This run uses the IHP SG13G2 PDK with a modified .lib file. The gates' delay, capacitance and power values were changed, so the results differ from those of the original IHP SG13G2. The other PDK files (.lef, .gds, wire RC) are unchanged.

$ cat src/rtl/anc_sample_deinterleaver.sv
// Deinterleaves a word-serial SI/SQ/NI/NQ ADC stream into parallel samples; sigEnable one cycle after word 3, no backpressure.
// Aborts and counts frames that are broken by a misplaced marker or a stall; ANC_OFFSET_BINARY_EN flips each word's MSB on entry.
module anc_sample_deinterleaver #(
    parameter int DATA_BUS_SIZE  = 12,
    parameter int TIMEOUT_CYCLES = 64
) (
    input  logic                            clock,
    input  logic                            reset,
    input  logic        [DATA_BUS_SIZE-1:0] adc_data,
    input  logic                            adc_valid,
    input  logic                            adc_first,
    output logic signed [DATA_BUS_SIZE-1:0] signalChannel_I,
    output logic signed [DATA_BUS_SIZE-1:0] signalChannel_Q,
    output logic signed [DATA_BUS_SIZE-1:0] noiseChannel_I,
    output logic signed [DATA_BUS_SIZE-1:0] noiseChannel_Q,
    output logic                            sigEnable,
    output logic                            frame_error,
    output logic        [15:0]              dropped_frames
);

    typedef enum logic {SYNC_WAIT, COLLECT} state_t;

    localparam logic [15:0] IDLE_LAST = 16'(TIMEOUT_CYCLES - 1);

    state_t                   state, state_nxt;
    logic [1:0]               index, index_nxt;
    logic [15:0]              idle_cnt, idle_cnt_nxt;
    logic [DATA_BUS_SIZE-1:0] slot [4];
    logic [DATA_BUS_SIZE-1:0] word_in;
    logic [1:0]               wr_idx;
    logic                     store, abort, complete, complete_q;

`ifdef ANC_OFFSET_BINARY_EN
    assign word_in = {~adc_data[DATA_BUS_SIZE-1], adc_data[DATA_BUS_SIZE-2:0]};
`else
    assign word_in = adc_data;
`endif

    // A marker always restarts the frame at slot 0.
    assign wr_idx = adc_first ? 2'd0 : index;

    always_comb begin
        state_nxt    = state;
        index_nxt    = index;
        idle_cnt_nxt = idle_cnt;
        store        = 1'b0;
        abort        = 1'b0;
        complete     = 1'b0;
        case (state)
            SYNC_WAIT: begin
                idle_cnt_nxt = '0;
                if (adc_valid && adc_first) begin
                    store     = 1'b1;
                    index_nxt = 2'd1;
                    state_nxt = COLLECT;
                end
            end
            COLLECT: begin
                if (adc_valid) begin
                    idle_cnt_nxt = '0;
                    store        = 1'b1;
                    if (adc_first) begin
                        abort     = 1'b1;
                        index_nxt = 2'd1;
                    end else if (index == 2'd3) begin
                        complete  = 1'b1;
                        index_nxt = 2'd0;
                        state_nxt = SYNC_WAIT;
                    end else begin
                        index_nxt = index + 2'd1;
                    end
                end else if (idle_cnt == IDLE_LAST) begin
                    abort        = 1'b1;
                    idle_cnt_nxt = '0;
                    index_nxt    = 2'd0;
                    state_nxt    = SYNC_WAIT;
                end else begin
                    idle_cnt_nxt = idle_cnt + 16'd1;
                end
            end
            default: state_nxt = SYNC_WAIT;
        endcase
    end

    always_ff @(posedge clock or posedge reset) begin
        if (reset) begin
            state    <= SYNC_WAIT;
            index    <= '0;
            idle_cnt <= '0;
        end else begin
            state    <= state_nxt;
            index    <= index_nxt;
            idle_cnt <= idle_cnt_nxt;
        end
    end

    // Outputs are copied from staging one edge after word 3, so a new word 0 may land in slot 0 on that same edge.
    always_ff @(posedge clock or posedge reset) begin
        if (reset) begin
            for (int i = 0; i < 4; i++) slot[i] <= '0;
            complete_q      <= 1'b0;
            signalChannel_I <= '0;
            signalChannel_Q <= '0;
            noiseChannel_I  <= '0;
            noiseChannel_Q  <= '0;
            sigEnable       <= 1'b0;
            frame_error     <= 1'b0;
            dropped_frames  <= '0;
        end else begin
            if (store) slot[wr_idx] <= word_in;
            complete_q  <= complete;
            sigEnable   <= complete_q;
            frame_error <= abort;
            if (complete_q) begin
                signalChannel_I <= slot[0];
                signalChannel_Q <= slot[1];
                noiseChannel_I  <= slot[2];
                noiseChannel_Q  <= slot[3];
            end
            if (abort && dropped_frames != 16'hFFFF) dropped_frames <= dropped_frames + 16'd1;
        end
    end

endmodule

$ cat config.mk
export PLATFORM = ihp-sg13g2
export DESIGN_NAME = anc_sample_deinterleaver
export DESIGN_NICKNAME = d
export VERILOG_FILES = /design/src/rtl/anc_sample_deinterleaver.sv
export SDC_FILE = /design/constraint.sdc
export NUM_CORES = 1
export LEC_CHECK = 0
export ABC_AREA = 0
export BUFFER_PORTS_ARGS = -buffer_cell sg13g2_buf_4
export CAP_MARGIN = 20
export CORE_MARGIN = 22
export CORE_UTILIZATION = 51
export CTS_CLUSTER_SIZE = 6
export DETAILED_ROUTE_END_ITERATION = 16
export GPL_ROUTABILITY_DRIVEN = 0
export LIB_FILES = /design/modified/sg13g2_stdcell_typ_1p20V_25C.lib
export PLACE_DENSITY = 0.81
export SYNTH_ARGS = -nofsm -noshare
export SYNTH_HDL_FRONTEND = slang
export SYNTH_SLANG_ARGS = --single-unit
$ cat constraint.sdc
create_clock -name clock -period 1.9 [get_ports clock]
set_input_delay 0.285 -clock clock [delete_from_list [all_inputs] [get_ports clock]]
set_output_delay 0.285 -clock clock [all_outputs]
set_load 0.02 [all_outputs]
$ cat ihp-sg13g2_excerpts/config.mk
# From ihp-sg13g2/config.mk (excerpt)
# A value set with ?= is a default, which the design's own settings replace.
export DONT_USE_CELLS += \
sg13g2_lgcp_1 \
sg13g2_sighold \
sg13g2_slgcp_1 \
sg13g2_dfrbp_2
export MIN_ROUTING_LAYER    ?= Metal2
export MAX_ROUTING_LAYER    ?= Metal5
$ cat ihp-sg13g2_excerpts/tech.lef
# From ihp-sg13g2/lef/sg13g2_tech.lef (excerpt)
LAYER Metal1
  TYPE ROUTING ;
  DIRECTION HORIZONTAL ;
  PITCH 0.42 ;
  WIDTH 0.16 ;
END Metal1
LAYER Metal2
  TYPE ROUTING ;
  DIRECTION VERTICAL ;
  PITCH 0.48 ;
  WIDTH 0.20 ;
END Metal2
LAYER Metal3
  TYPE ROUTING ;
  DIRECTION HORIZONTAL ;
  PITCH 0.42 ;
  WIDTH 0.20 ;
END Metal3
LAYER Metal4
  TYPE ROUTING ;
  DIRECTION VERTICAL ;
  PITCH 0.48 ;
  WIDTH 0.20 ;
END Metal4
LAYER Metal5
  TYPE ROUTING ;
  DIRECTION HORIZONTAL ;
  PITCH 0.42 ;
  WIDTH 0.20 ;
END Metal5
# From ihp-sg13g2/lef/sg13g2_stdcell.lef (excerpt)
SITE CoreSite
  CLASS CORE ;
  SIZE 0.48 BY 3.78 ;
END CoreSite
$ cat ihp-sg13g2_excerpts/setRC.tcl
# From ihp-sg13g2/setRC.tcl (excerpt)
# kohm/um and pF/um, for estimates until the routed wires are extracted.
set_layer_rc -layer Metal2 -resistance 2.53519E-03 -capacitance 1.69121E-04
set_layer_rc -layer Metal3 -resistance 1.54329E-03 -capacitance 1.82832E-04
set_layer_rc -layer Metal4 -resistance 6.31424E-04 -capacitance 1.66454E-04
set_layer_rc -layer Metal5 -resistance 6.84051E-04 -capacitance 8.57431E-05
set_wire_rc -signal -resistance 2.07259E-03 -capacitance 1.73072E-04
set_wire_rc -clock -resistance 2.48603E-03 -capacitance 1.44812E-04
$ cat ihp-sg13g2_excerpts/modified/cells.lib
/* modified .lib (not the original values) */
/* Excerpt of the modified library that the flow read. Cells: for some kinds of gate, the type with
   the most total area after synthesis. It also covers part of the worst setup path after synthesis.
   Delay tables are given for some arcs of that path, cut to the rows and columns near its slews and
   loads. Where several tables fit an arc's edges, the slowest sets its delay; tables that set no
   delay on this path are left out. Further tables are examples, with their first few index points
   only. Other cells, attributes and tables are omitted. */
/* /design/modified/sg13g2_stdcell_typ_1p20V_25C.lib (modified) */
library (sg13g2_stdcell_typ_1p20V_25C) {
  delay_model : table_lookup;
  capacitive_load_unit (1,pf);
  leakage_power_unit : "1pW";
  time_unit : "1ns";
  voltage_unit : "1V";
  input_threshold_pct_fall : 50;
  input_threshold_pct_rise : 50;
  nom_voltage : 1.2;
  output_threshold_pct_fall : 50;
  output_threshold_pct_rise : 50;
  slew_lower_threshold_pct_fall : 20;
  slew_lower_threshold_pct_rise : 20;
  slew_upper_threshold_pct_fall : 80;
  slew_upper_threshold_pct_rise : 80;
  power_lut_template (POWER_7x7ds1) {
    variable_1 : input_transition_time;
    variable_2 : total_output_net_capacitance;
  }
  lu_table_template (TIMING_DELAY_7x7ds1) {
    variable_1 : input_net_transition;
    variable_2 : total_output_net_capacitance;
  }
  power_lut_template (passive_POWER_7x1ds1) {
    variable_1 : input_transition_time;
  }
  cell (sg13g2_a21oi_1) {
    area : 9.072;
    cell_leakage_power : 180.874;
    pin (Y) {
      direction : "output";
      function : "!((A1*A2)+B1)";
      timing () {
        related_pin : "A1";
        timing_sense : negative_unate;
        timing_type : combinational;
        cell_rise (TIMING_DELAY_7x7ds1) {
          index_1 ("0.0186, 0.0966, 0.174");
          index_2 ("0.001, 0.0234");
          values ( \
            "0.0455029, 0.173342", \
            "0.0704684, 0.204827", \
            "0.0841345, 0.231298" \
          );
        }
      }
    }
    pin (A1) {
      direction : "input";
      capacitance : 0.00286322;
    }
    pin (A2) {
      direction : "input";
      capacitance : 0.00289702;
    }
    pin (B1) {
      direction : "input";
      capacitance : 0.00273438;
    }
  }
  cell (sg13g2_and4_1) {
    area : 14.5152;
    cell_leakage_power : 123.046;
    pin (X) {
      direction : "output";
      function : "(A*B*C*D)";
      timing () {
        related_pin : "D";
        timing_sense : positive_unate;
        timing_type : combinational;
        cell_rise (TIMING_DELAY_7x7ds1) {
          index_1 ("0.0186, 0.0966, 0.174");
          index_2 ("0.001, 0.0234, 0.039");
          values ( \
            "0.131289, 0.209164, 0.251959", \
            "0.157562, 0.235797, 0.278473", \
            "0.176858, 0.256077, 0.298742" \
          );
        }
      }
    }
    pin (A) {
      direction : "input";
      capacitance : 0.00253565;
    }
    pin (B) {
      direction : "input";
      capacitance : 0.0026705;
    }
    pin (C) {
      direction : "input";
      capacitance : 0.00266557;
    }
    pin (D) {
      direction : "input";
      capacitance : 0.00267409;
    }
  }
  cell (sg13g2_buf_1) {
    area : 7.2576;
    cell_leakage_power : 175.404;
    pin (X) {
      direction : "output";
      function : "A";
      timing () {
        related_pin : "A";
        timing_sense : positive_unate;
        timing_type : combinational;
        cell_rise (TIMING_DELAY_7x7ds1) {
          index_1 ("0.0186, 0.0966, 0.174");
          index_2 ("0.001, 0.0234, 0.039, 0.0648, 0.108");
          values ( \
            "0.0298205, 0.069189, 0.0953346, 0.138491, 0.210581", \
            "0.0497846, 0.0895368, 0.115725, 0.158814, 0.231014", \
            "0.0622728, 0.102467, 0.128606, 0.171767, 0.243871" \
          );
        }
      }
    }
    pin (A) {
      direction : "input";
      capacitance : 0.00196915;
    }
  }
  cell (sg13g2_dfrbpq_1) {
    area : 48.9888;
    cell_leakage_power : 571.778;
    pin (Q) {
      direction : "output";
      function : "IQ";
      timing () {
        related_pin : "CLK";
        timing_sense : non_unate;
        timing_type : rising_edge;
        cell_rise (TIMING_DELAY_7x7ds1) {
          index_1 ("0.0186, 0.0966, 0.174");
          index_2 ("0.001, 0.0234");
          values ( \
            "0.0984766, 0.13958", \
            "0.122146, 0.163612", \
            "0.138318, 0.179707" \
          );
        }
      }
    }
    pin (CLK) {
      direction : "input";
      capacitance : 0.00288047;
      internal_power () {
        rise_power (passive_POWER_7x1ds1) {
          index_1 ("0.0186, 0.0966, 0.174");
          values ( \
            "0.00640714, 0.00618309, 0.0061984" \
          );
        }
      }
    }
    pin (D) {
      direction : "input";
      capacitance : 0.0014764;
    }
    pin (RESET_B) {
      direction : "input";
      capacitance : 0.00529013;
    }
    ff (IQ,IQN) {
      clear : "RESET_B'";
      clocked_on : "CLK";
      next_state : "D";
    }
  }
  cell (sg13g2_inv_1) {
    area : 5.4432;
    cell_leakage_power : 59.223;
    pin (Y) {
      direction : "output";
      function : "!(A)";
      timing () {
        related_pin : "A";
        timing_sense : negative_unate;
        timing_type : combinational;
        cell_rise (TIMING_DELAY_7x7ds1) {
          index_1 ("0.0186, 0.0966");
          index_2 ("0.001, 0.0234");
          values ( \
            "0.0154235, 0.0636727", \
            "0.0298751, 0.0955342" \
          );
        }
      }
    }
    pin (A) {
      direction : "input";
      capacitance : 0.00329757;
    }
  }
  cell (sg13g2_mux2_1) {
    area : 18.144;
    cell_leakage_power : 204.461;
    pin (X) {
      direction : "output";
      function : "(!S*A0)+(S*A1)";
      timing () {
        related_pin : "S";
        timing_sense : negative_unate;
        timing_type : combinational;
        when : "(A0 * !A1)";
        cell_fall (TIMING_DELAY_7x7ds1) {
          index_1 ("0.0186, 0.0966, 0.174");
          index_2 ("0.001, 0.0234");
          values ( \
            "0.0873224, 0.128951", \
            "0.108355, 0.149938", \
            "0.121758, 0.163266" \
          );
        }
      }
      internal_power () {
        related_pin : "S";
        rise_power (POWER_7x7ds1) {
          index_1 ("0.0186, 0.0966, 0.174");
          index_2 ("0.001, 0.0234");
          values ( \
            "0.00580913, 0.00605272", \
            "0.00575068, 0.00598191", \
            "0.00573071, 0.00591663" \
          );
        }
      }
    }
    pin (A0) {
      direction : "input";
      capacitance : 0.00322544;
    }
    pin (A1) {
      direction : "input";
      capacitance : 0.00334615;
    }
    pin (S) {
      direction : "input";
      capacitance : 0.00585836;
    }
  }
  cell (sg13g2_nand2_1) {
    area : 7.2576;
    cell_leakage_power : 83.683;
    pin (Y) {
      direction : "output";
      function : "!(A*B)";
      timing () {
        related_pin : "A";
        timing_sense : negative_unate;
        timing_type : combinational;
        cell_rise (TIMING_DELAY_7x7ds1) {
          index_1 ("0.0186, 0.0966, 0.174");
          index_2 ("0.001, 0.0234, 0.039");
          values ( \
            "0.0174929, 0.0668824, 0.100174", \
            "0.0336533, 0.099725, 0.134204", \
            "0.0417181, 0.125747, 0.164344" \
          );
        }
      }
    }
    pin (A) {
      direction : "input";
      capacitance : 0.00259734;
    }
    pin (B) {
      direction : "input";
      capacitance : 0.00268031;
    }
  }
  cell (sg13g2_nor2_1) {
    area : 7.2576;
    cell_leakage_power : 101.167;
    pin (Y) {
      direction : "output";
      function : "!(A+B)";
    }
    pin (A) {
      direction : "input";
      capacitance : 0.0035576;
    }
    pin (B) {
      direction : "input";
      capacitance : 0.0034153;
    }
  }
  cell (sg13g2_nor2b_1) {
    area : 9.072;
    pin (Y) {
      direction : "output";
      function : "!(A+!B_N)";
      timing () {
        related_pin : "B_N";
        timing_sense : positive_unate;
        timing_type : combinational;
        cell_rise (TIMING_DELAY_7x7ds1) {
          index_1 ("0.0186, 0.0966");
          index_2 ("0.001, 0.0234, 0.039");
          values ( \
            "0.0452911, 0.128015, 0.184586", \
            "0.0664203, 0.149301, 0.206045" \
          );
        }
      }
    }
    pin (A) {
      direction : "input";
      capacitance : 0.00342047;
    }
    pin (B_N) {
      direction : "input";
      capacitance : 0.00265114;
    }
  }
  cell (sg13g2_o21ai_1) {
    area : 9.072;
    cell_leakage_power : 172.23;
    pin (Y) {
      direction : "output";
      function : "!((A1+A2)*B1)";
      timing () {
        related_pin : "A1";
        timing_sense : negative_unate;
        timing_type : combinational;
        cell_rise (TIMING_DELAY_7x7ds1) {
          index_1 ("0.0186, 0.0966, 0.174");
          index_2 ("0.001, 0.0234");
          values ( \
            "0.0347576, 0.116286", \
            "0.0495811, 0.133137", \
            "0.0592197, 0.147558" \
          );
        }
      }
    }
    pin (A1) {
      direction : "input";
      capacitance : 0.00310183;
    }
    pin (A2) {
      direction : "input";
      capacitance : 0.00307335;
    }
    pin (B1) {
      direction : "input";
      capacitance : 0.00295286;
    }
  }
  cell (sg13g2_or3_1) {
    area : 12.7008;
    cell_leakage_power : 192.638;
    pin (X) {
      direction : "output";
      function : "(A+B+C)";
      timing () {
        related_pin : "A";
        timing_sense : positive_unate;
        timing_type : combinational;
        cell_rise (TIMING_DELAY_7x7ds1) {
          index_1 ("0.0186, 0.0966, 0.174");
          index_2 ("0.001, 0.0234, 0.039");
          values ( \
            "0.0380883, 0.0779962, 0.103785", \
            "0.0622108, 0.102351, 0.128117", \
            "0.078611, 0.119396, 0.145139" \
          );
        }
      }
    }
    pin (A) {
      direction : "input";
      capacitance : 0.00233481;
    }
    pin (B) {
      direction : "input";
      capacitance : 0.00227487;
    }
    pin (C) {
      direction : "input";
      capacitance : 0.00216277;
    }
  }
  cell (sg13g2_xor2_1) {
    area : 14.5152;
    cell_leakage_power : 260.592;
    pin (X) {
      direction : "output";
      function : "(A^B)";
      timing () {
        related_pin : "A";
        timing_sense : non_unate;
        timing_type : combinational;
        cell_rise (TIMING_DELAY_7x7ds1) {
          index_1 ("0.0186, 0.0966");
          index_2 ("0.001, 0.0234");
          values ( \
            "0.0352357, 0.1144", \
            "0.0524038, 0.13426" \
          );
        }
      }
      internal_power () {
        related_pin : "B";
        rise_power (POWER_7x7ds1) {
          index_1 ("0.0186, 0.0966, 0.174");
          index_2 ("0.001, 0.0234, 0.039");
          values ( \
            "0.00608567, 0.00572708, 0.0055417", \
            "0.00548886, 0.00544131, 0.00532154", \
            "0.00535556, 0.0053737, 0.00528579" \
          );
        }
      }
    }
    pin (A) {
      direction : "input";
      capacitance : 0.00465367;
    }
    pin (B) {
      direction : "input";
      capacitance : 0.00415984;
    }
  }
}
Results with the modified .lib:
# == Word level (Yosys, flattened, before mapping) ==
# Index checks and enable logic that the tools add are counted.
# classes
n_addsub,3
magnitude_cmp,2
n_eq_ne,5
mux,29
n_bitwise,2
reduce_logical,4
# ops
op,count
$bwmux 48,1
$add 16x1->16 const B,2
$mux 16,2
$pmux 16 s2,1
$demux 12 s2,1
$eq 16x6->1 const B,1
$ne 16x16->1 const B,1
$mux 1,14
$mux 12,1
$mux 2,6
$pmux 1 s2,2
$pmux 2 s2,1
$ge 3x3->1 const B,1
$logic_and 1x1->1,3
$lt 3x1->1 const B,1
$ne 3x2->1 const B,1
$not 2->3,1
$add 2x1->2 const B,1
$eq 2x2->1 const B,1
$ne 2x2->1 const B,1
$reduce_and 2->1,1
$not 1->1,1
# totals
regBits,134
in_bits,16
out_inout_bits,66

# == Longest topological paths before layout ==
# logic_depth
depth_word,7
ltp_mapped,8
ltp_nobuf,7

# == Least setup slack after synthesis ==
# OpenSTA, ideal clock, no wires.
# synth_path
path_kind,input to register
from,in adc_valid
to,reg slot[24] (netlist name)
setup_ps,74
t_arrival_ps,882
required_ps,1826
slack_ps,944
stages,6
n_path_buf,3
cell_sequence,buf_1 -> nor2b_1 -> and4_1 -> buf_1 -> buf_1 -> mux2_1
# synth_via
elab_chain_cells,3
elab_cells_between_ends,4
cone_classes,mux (3); reduce/logical (1)
# synth_lines
element,line_no,text
start: declaration,10,"input logic adc_valid,"
$logic_and 1x1->1,52,if (adc_valid && adc_first) begin
$mux 1,52,
$pmux 1 s2 *,49,case (state)
end signal: indexed assignment,110,if (store) slot[wr_idx] <= word_in;
end: declaration,28,logic [DATA_BUS_SIZE-1:0] slot [4];
# Mark *: on every way between the ends. The rest lies on a longest branch, timed or not.
# A chain may end at the register's enable or synchronous reset.

# == Worst setup path after layout ==
# layout_path
from,reg idle_cnt[0]
to,reg dropped_frames[2]
# layout_via
elab_chain_cells,5
# layout_lines
element,line_no,text
start: declaration,27,"logic [15:0] idle_cnt, idle_cnt_nxt;"
start signal: assignment,93,idle_cnt <= idle_cnt_nxt;
$eq 16x6->1,72,end else if (idle_cnt == IDLE_LAST) begin
$mux 1,72,
$mux 1,59,if (adc_valid) begin
$mux 1,49,
named net abort,31,"logic store, abort, complete, complete_q;"
$logic_and 1x1->1,120,if (abort && dropped_frames != 16'hFFFF) dropped_frames <= dropped_frames + 16'd1;
end signal: assignment,120,
end: declaration,18,output logic [15:0] dropped_frames
# The timed path passes the listed nets, and every way through them passes these cells.

# == Use of the excerpt's cells after synthesis ==
# synth_cells_by_type
lib_cell,count,total_area_um2
dfrbpq_1,134,6564.5
mux2_1,96,1741.8
xor2_1,17,246.8
nor2_1,22,159.7
buf_1,16,116.1
nand2_1,15,108.9
a21oi_1,9,81.6
and4_1,5,72.6
inv_1,11,59.9
o21ai_1,4,36.3
nor2b_1,2,18.1
or3_1,1,12.7
types not in the excerpt (15),53,598.7
total,385,9817.7

# == Worst setup path after synthesis, arc by arc ==
# OpenSTA, ideal clock, no wires.
# synth_path_start
path_kind,input to register
input_arrival_ns,0.2850
# synth_path_arcs
lib_cell,pins,edges,input_transition_ns,output_load_pF,cell_delay_ns,t_out_ns
buf_1,A -> X,rise -> rise,0.0000,0.0243,0.0659,0.3509
nor2b_1,B_N -> Y,rise -> rise,0.0644,0.0055,0.0742,0.4251
and4_1,D -> X,rise -> rise,0.0404,0.0020,0.1421,0.5672
buf_1,A -> X,rise -> rise,0.0332,0.0197,0.0665,0.6337
buf_1,A -> X,rise -> rise,0.0536,0.0554,0.1319,0.7656
mux2_1,S -> X,rise -> fall,0.1398,0.0015,0.1167,0.8823
# synth_capture
t_arrival_ns,0.8823
required_ns,1.8260
slack_ns,0.9436

Results with the modified .lib:
==> summary.md <==
| Metric | Value |
|---|---|
| Outcome | `complete, but fails checks` |
| Violations in the final reports | `fanout limit` |
| Post-route minimum period | `1120 ps` |
| Flops & latches, synth | `roughly 130` |
| DRT Metal2 WL | `8290 microns` |
| Cell depth of the worst hold path | `1` |
| Number of placement rows | `36` |
| Die width | `between 150 and 200 microns` |
| Syn Nets | `401` |
| Highest fanout seen on the critical path | `8` |
| Start-to-end type of the worst setup path | `register to register` |
| Setup slack, reg-to-reg | `780 ps` |
| Pwr/cell area | `493 nW/um^2` |
| Routed Metal3 length | `7470 microns` |
| Number of global-route vias before repair | `3734` |
| Start point of the worst min-delay path | `dropped_frames[8]$_DFFE_PP0P_` |
| Maximum number of pins on one net before global-route repair | `17` |
| Number of max-fanout violations in the final report | `1` |
| Share of cells above drive strength 1 | `0.244` |
| Number of DRC violations after detailed routing | `0` |
| Initial Utilization | `0.522` |
| Die Footprint | `33400 sq um` |
| Sink count of the clock tree | `134` |
| Max-slew violation count | `0` |
| Count of boundary I/O pins | `82` |
| NumNets Final | `556` |
| Deepest clock path buffer count | `3` |
| Filler Cells Inserted | `846` |
| Area taken by flip-flops and latches | `6560 sq um` |
| Timing startpoint of the critical path | `idle_cnt[0]$_DFF_PP0_` |
| Total overflow reported by the global router | `0` |
| Count of routing violations after the opening detailed-route iteration | `102` |
| Overall fraction of global-route tracks in use | `0.0656` |
| Crit-path cells | `and4_2, nand3_1, or3_1, a21o_1, inv_8, and4_1, xor2_1` |
| Number of cell instances on the worst register-to-register path | `7` |
| Count of antenna diodes in the layout | `0` |
| Area of the multi-input gates | `3040 sq um` |
| Number of distinct library cells after synthesis | `27` |
| Worst IR drop on VDD | `6.17 mV` |
| Post-CTS sizing | `0` |
| Overall power consumption | `between 5000 and 6000 uW` |
| Vias per cell | `6.12` |
| Global-route wire length before repair | `25000 microns` |
| Port-buffer cells | `81` |
| Initial antenna violation count | `0` |
| DP HPWL | `12000 microns` |
| Layout-stage area growth over the synthesis result | `22.7%` |
| Unrepaired setup endpoints after global routing | `no` |
| Startpoint Class | `register` |
| Slew at the pin with the worst max-slew slack | `369 ps` |
| Clock slew seen by the registers of the worst setup and hold paths | `20 ps` |
| Max-Cap Viols | `0` |
| Postcts setup bufs | `0` |
| Highest-delay cell along the critical path | `a21o_1` |
| Via count | `3328` |
| Sum of Metal4 wire segment lengths after detailed routing | `111 microns` |
| Count of placed standard cells including taps | `489` |
| Origin of the critical flop-to-flop path | `idle_cnt[0]$_DFF_PP0_` |
| CTS tree | `built` |
| Total leakage power | `0.602 uW` |
| DIE HEIGHT | `183 microns` |
| Floorplan Core Area | `18800 sq um` |
| Final instance count without filler cells | `544` |
| Crit end category | `register` |
| Worst stage delay on the critical path | `240 ps` |
| Number of iterations in the first detailed-routing pass | `4` |
| Inserted Clock Buffers | `49` |
| Crit path DAT | `1270 ps` |
| Post-DRT Antenna Nets | `0` |
| Number of warnings reported in the yosys synthesis log | `1` |
| Max-Slew Margin vs Limit | `0.853` |
| Clk Latency, worst-skew pair | `approximately 230 ps` |
| Highest attainable clock frequency | `892 MHz` |
| Mean routed wirelength per cell | `29.2 microns` |
| Top library cells by usage in the layout, fill and taps aside | `134 x dfrbpq_1, 114 x buf_4, 96 x mux2_1` |
| Post-route fraction of the period consumed by the critical path | `0.590` |
| Register area share after synthesis | `0.669` |
| Layout Skew | `3.81 ps` |
| Avg Synthesized Cell Area | `roughly 26 sq um` |
| Most common cell after layout, fill and taps aside | `dfrbpq_1` |
| Wire length reported by the detailed router | `15900 microns` |
| Number of instances in the synthesized netlist | `between 300 and 400` |
| Final core area utilization | `0.640` |
| Required time at the endpoint of the critical path | `between 2000 and 2500 ps` |
| Min-Delay Path Class | `register to register` |
| H-tree Lvls | `5` |
| Well-Tap Cells | `0` |
| Fin Setup TNS | `0 ps` |
| Hold buffers post-CTS | `0` |
| Synth Cell Area | `roughly 9800 sq um` |
| Number of setup violations in the final report | `0` |
| Root cell of the clock tree | `buf_4` |
| Total count of hold-check failures in the final report | `0` |
## flip-flops by register name (all words and copies together), names as in the netlist
name and cells:
noiseChannel_Q 12, signalChannel_I 12, complete_q 1, noiseChannel_I 12
signalChannel_Q 12, slot 48, sigEnable 1, index 2
state 1, dropped_frames 16, frame_error 1, idle_cnt 16
## metrics by stage
stage	cell area, sq um	worst slack, ps	hold WS (ps)
floorplan	9820	635	118
global placement	11200	781	168
detailed placement	11200	753	173
CTS	12000	772	170
global route	12000	711	163
finish	12000	779	174
## area by class of cell
cell class / instances / share of cell area
clock inverter: 6 / 0.00271
clock buffer: 49 / 0.0711
multi-input combinational: 221 / 0.252
inverter: 12 / 0.00663
sequential: 134 / 0.545
timing repair buffer: 122 / 0.122
## power by group
group	internal [uW]	switching, uW	total, uW
Combinational	526	484	1010
Clock	1060	755	1820
Sequential	2790	315	3110
Total	4380	1550	5930
## cells in the mapped netlist
master	n	area, sq um
inv_8	1	18.1
and4_2	1	16.3
a21oi_1	9	81.6
nand4_1	8	87.1
inv_1	11	59.9
and3_1	2	25.4
nor4_1	6	65.3
nand2b_1	3	27.2
buf_4	1	14.5
o21ai_1	4	36.3
a22oi_1	1	10.8
nand2_1	15	109
xnor2_1	10	145
dfrbpq_1	134	6560
or2_1	1	9.07
and4_1	5	72.6
or3_1	1	12.7
and2_1	3	27.2
mux2_1	96	1740
nand3_1	9	81.6
buf_1	16	116
nor3_1	4	36.3
a21o_1	2	25.4
xor2_1	17	247
nor2_1	22	160
buf_2	1	9.07
nor2b_1	2	18.1
## layer usage
layer,global-route usage,vias up,share of wire
Metal2,0.154,1527,0.52
Metal4,0,2,0.0070
Metal1,-,1771,-
Metal5,0,-,0.00031
Metal3,0.113,28,0.47
## worst max-delay path, delay by kind of cell, from the launching register on
family / cells / cell delay (ps)
xor gates and xnor gates: 1 / 50
DFF: 1 / 150
buffers and inverters: 1 / 40
and+or+nand+nor: 4 / 560
AOI/OAI and AO/OA: 1 / 240
## worst paths after layout
| path | end |
|---|---|
| hold / removal | dropped_frames[8]$_DFFE_PP0P_ |
| max in group asynchronous | sigEnable$_DFF_PP0_ |
| hold reg to reg | dropped_frames[8]$_DFFE_PP0P_ |
| setup / recovery | dropped_frames[2]$_DFFE_PP0P_ |
| min in group asynchronous | slot[6]$_DFFE_PP0P_ |
| setup reg to reg | dropped_frames[2]$_DFFE_PP0P_ |
## cells by family after synthesis
family,share of synthesized area
compound gates,0.0157
xor+xnor,0.0399
buf+inv,0.0222
flops,0.669
mux,0.177
simple gates,0.0761
Power figures use the tool's default switching activity.
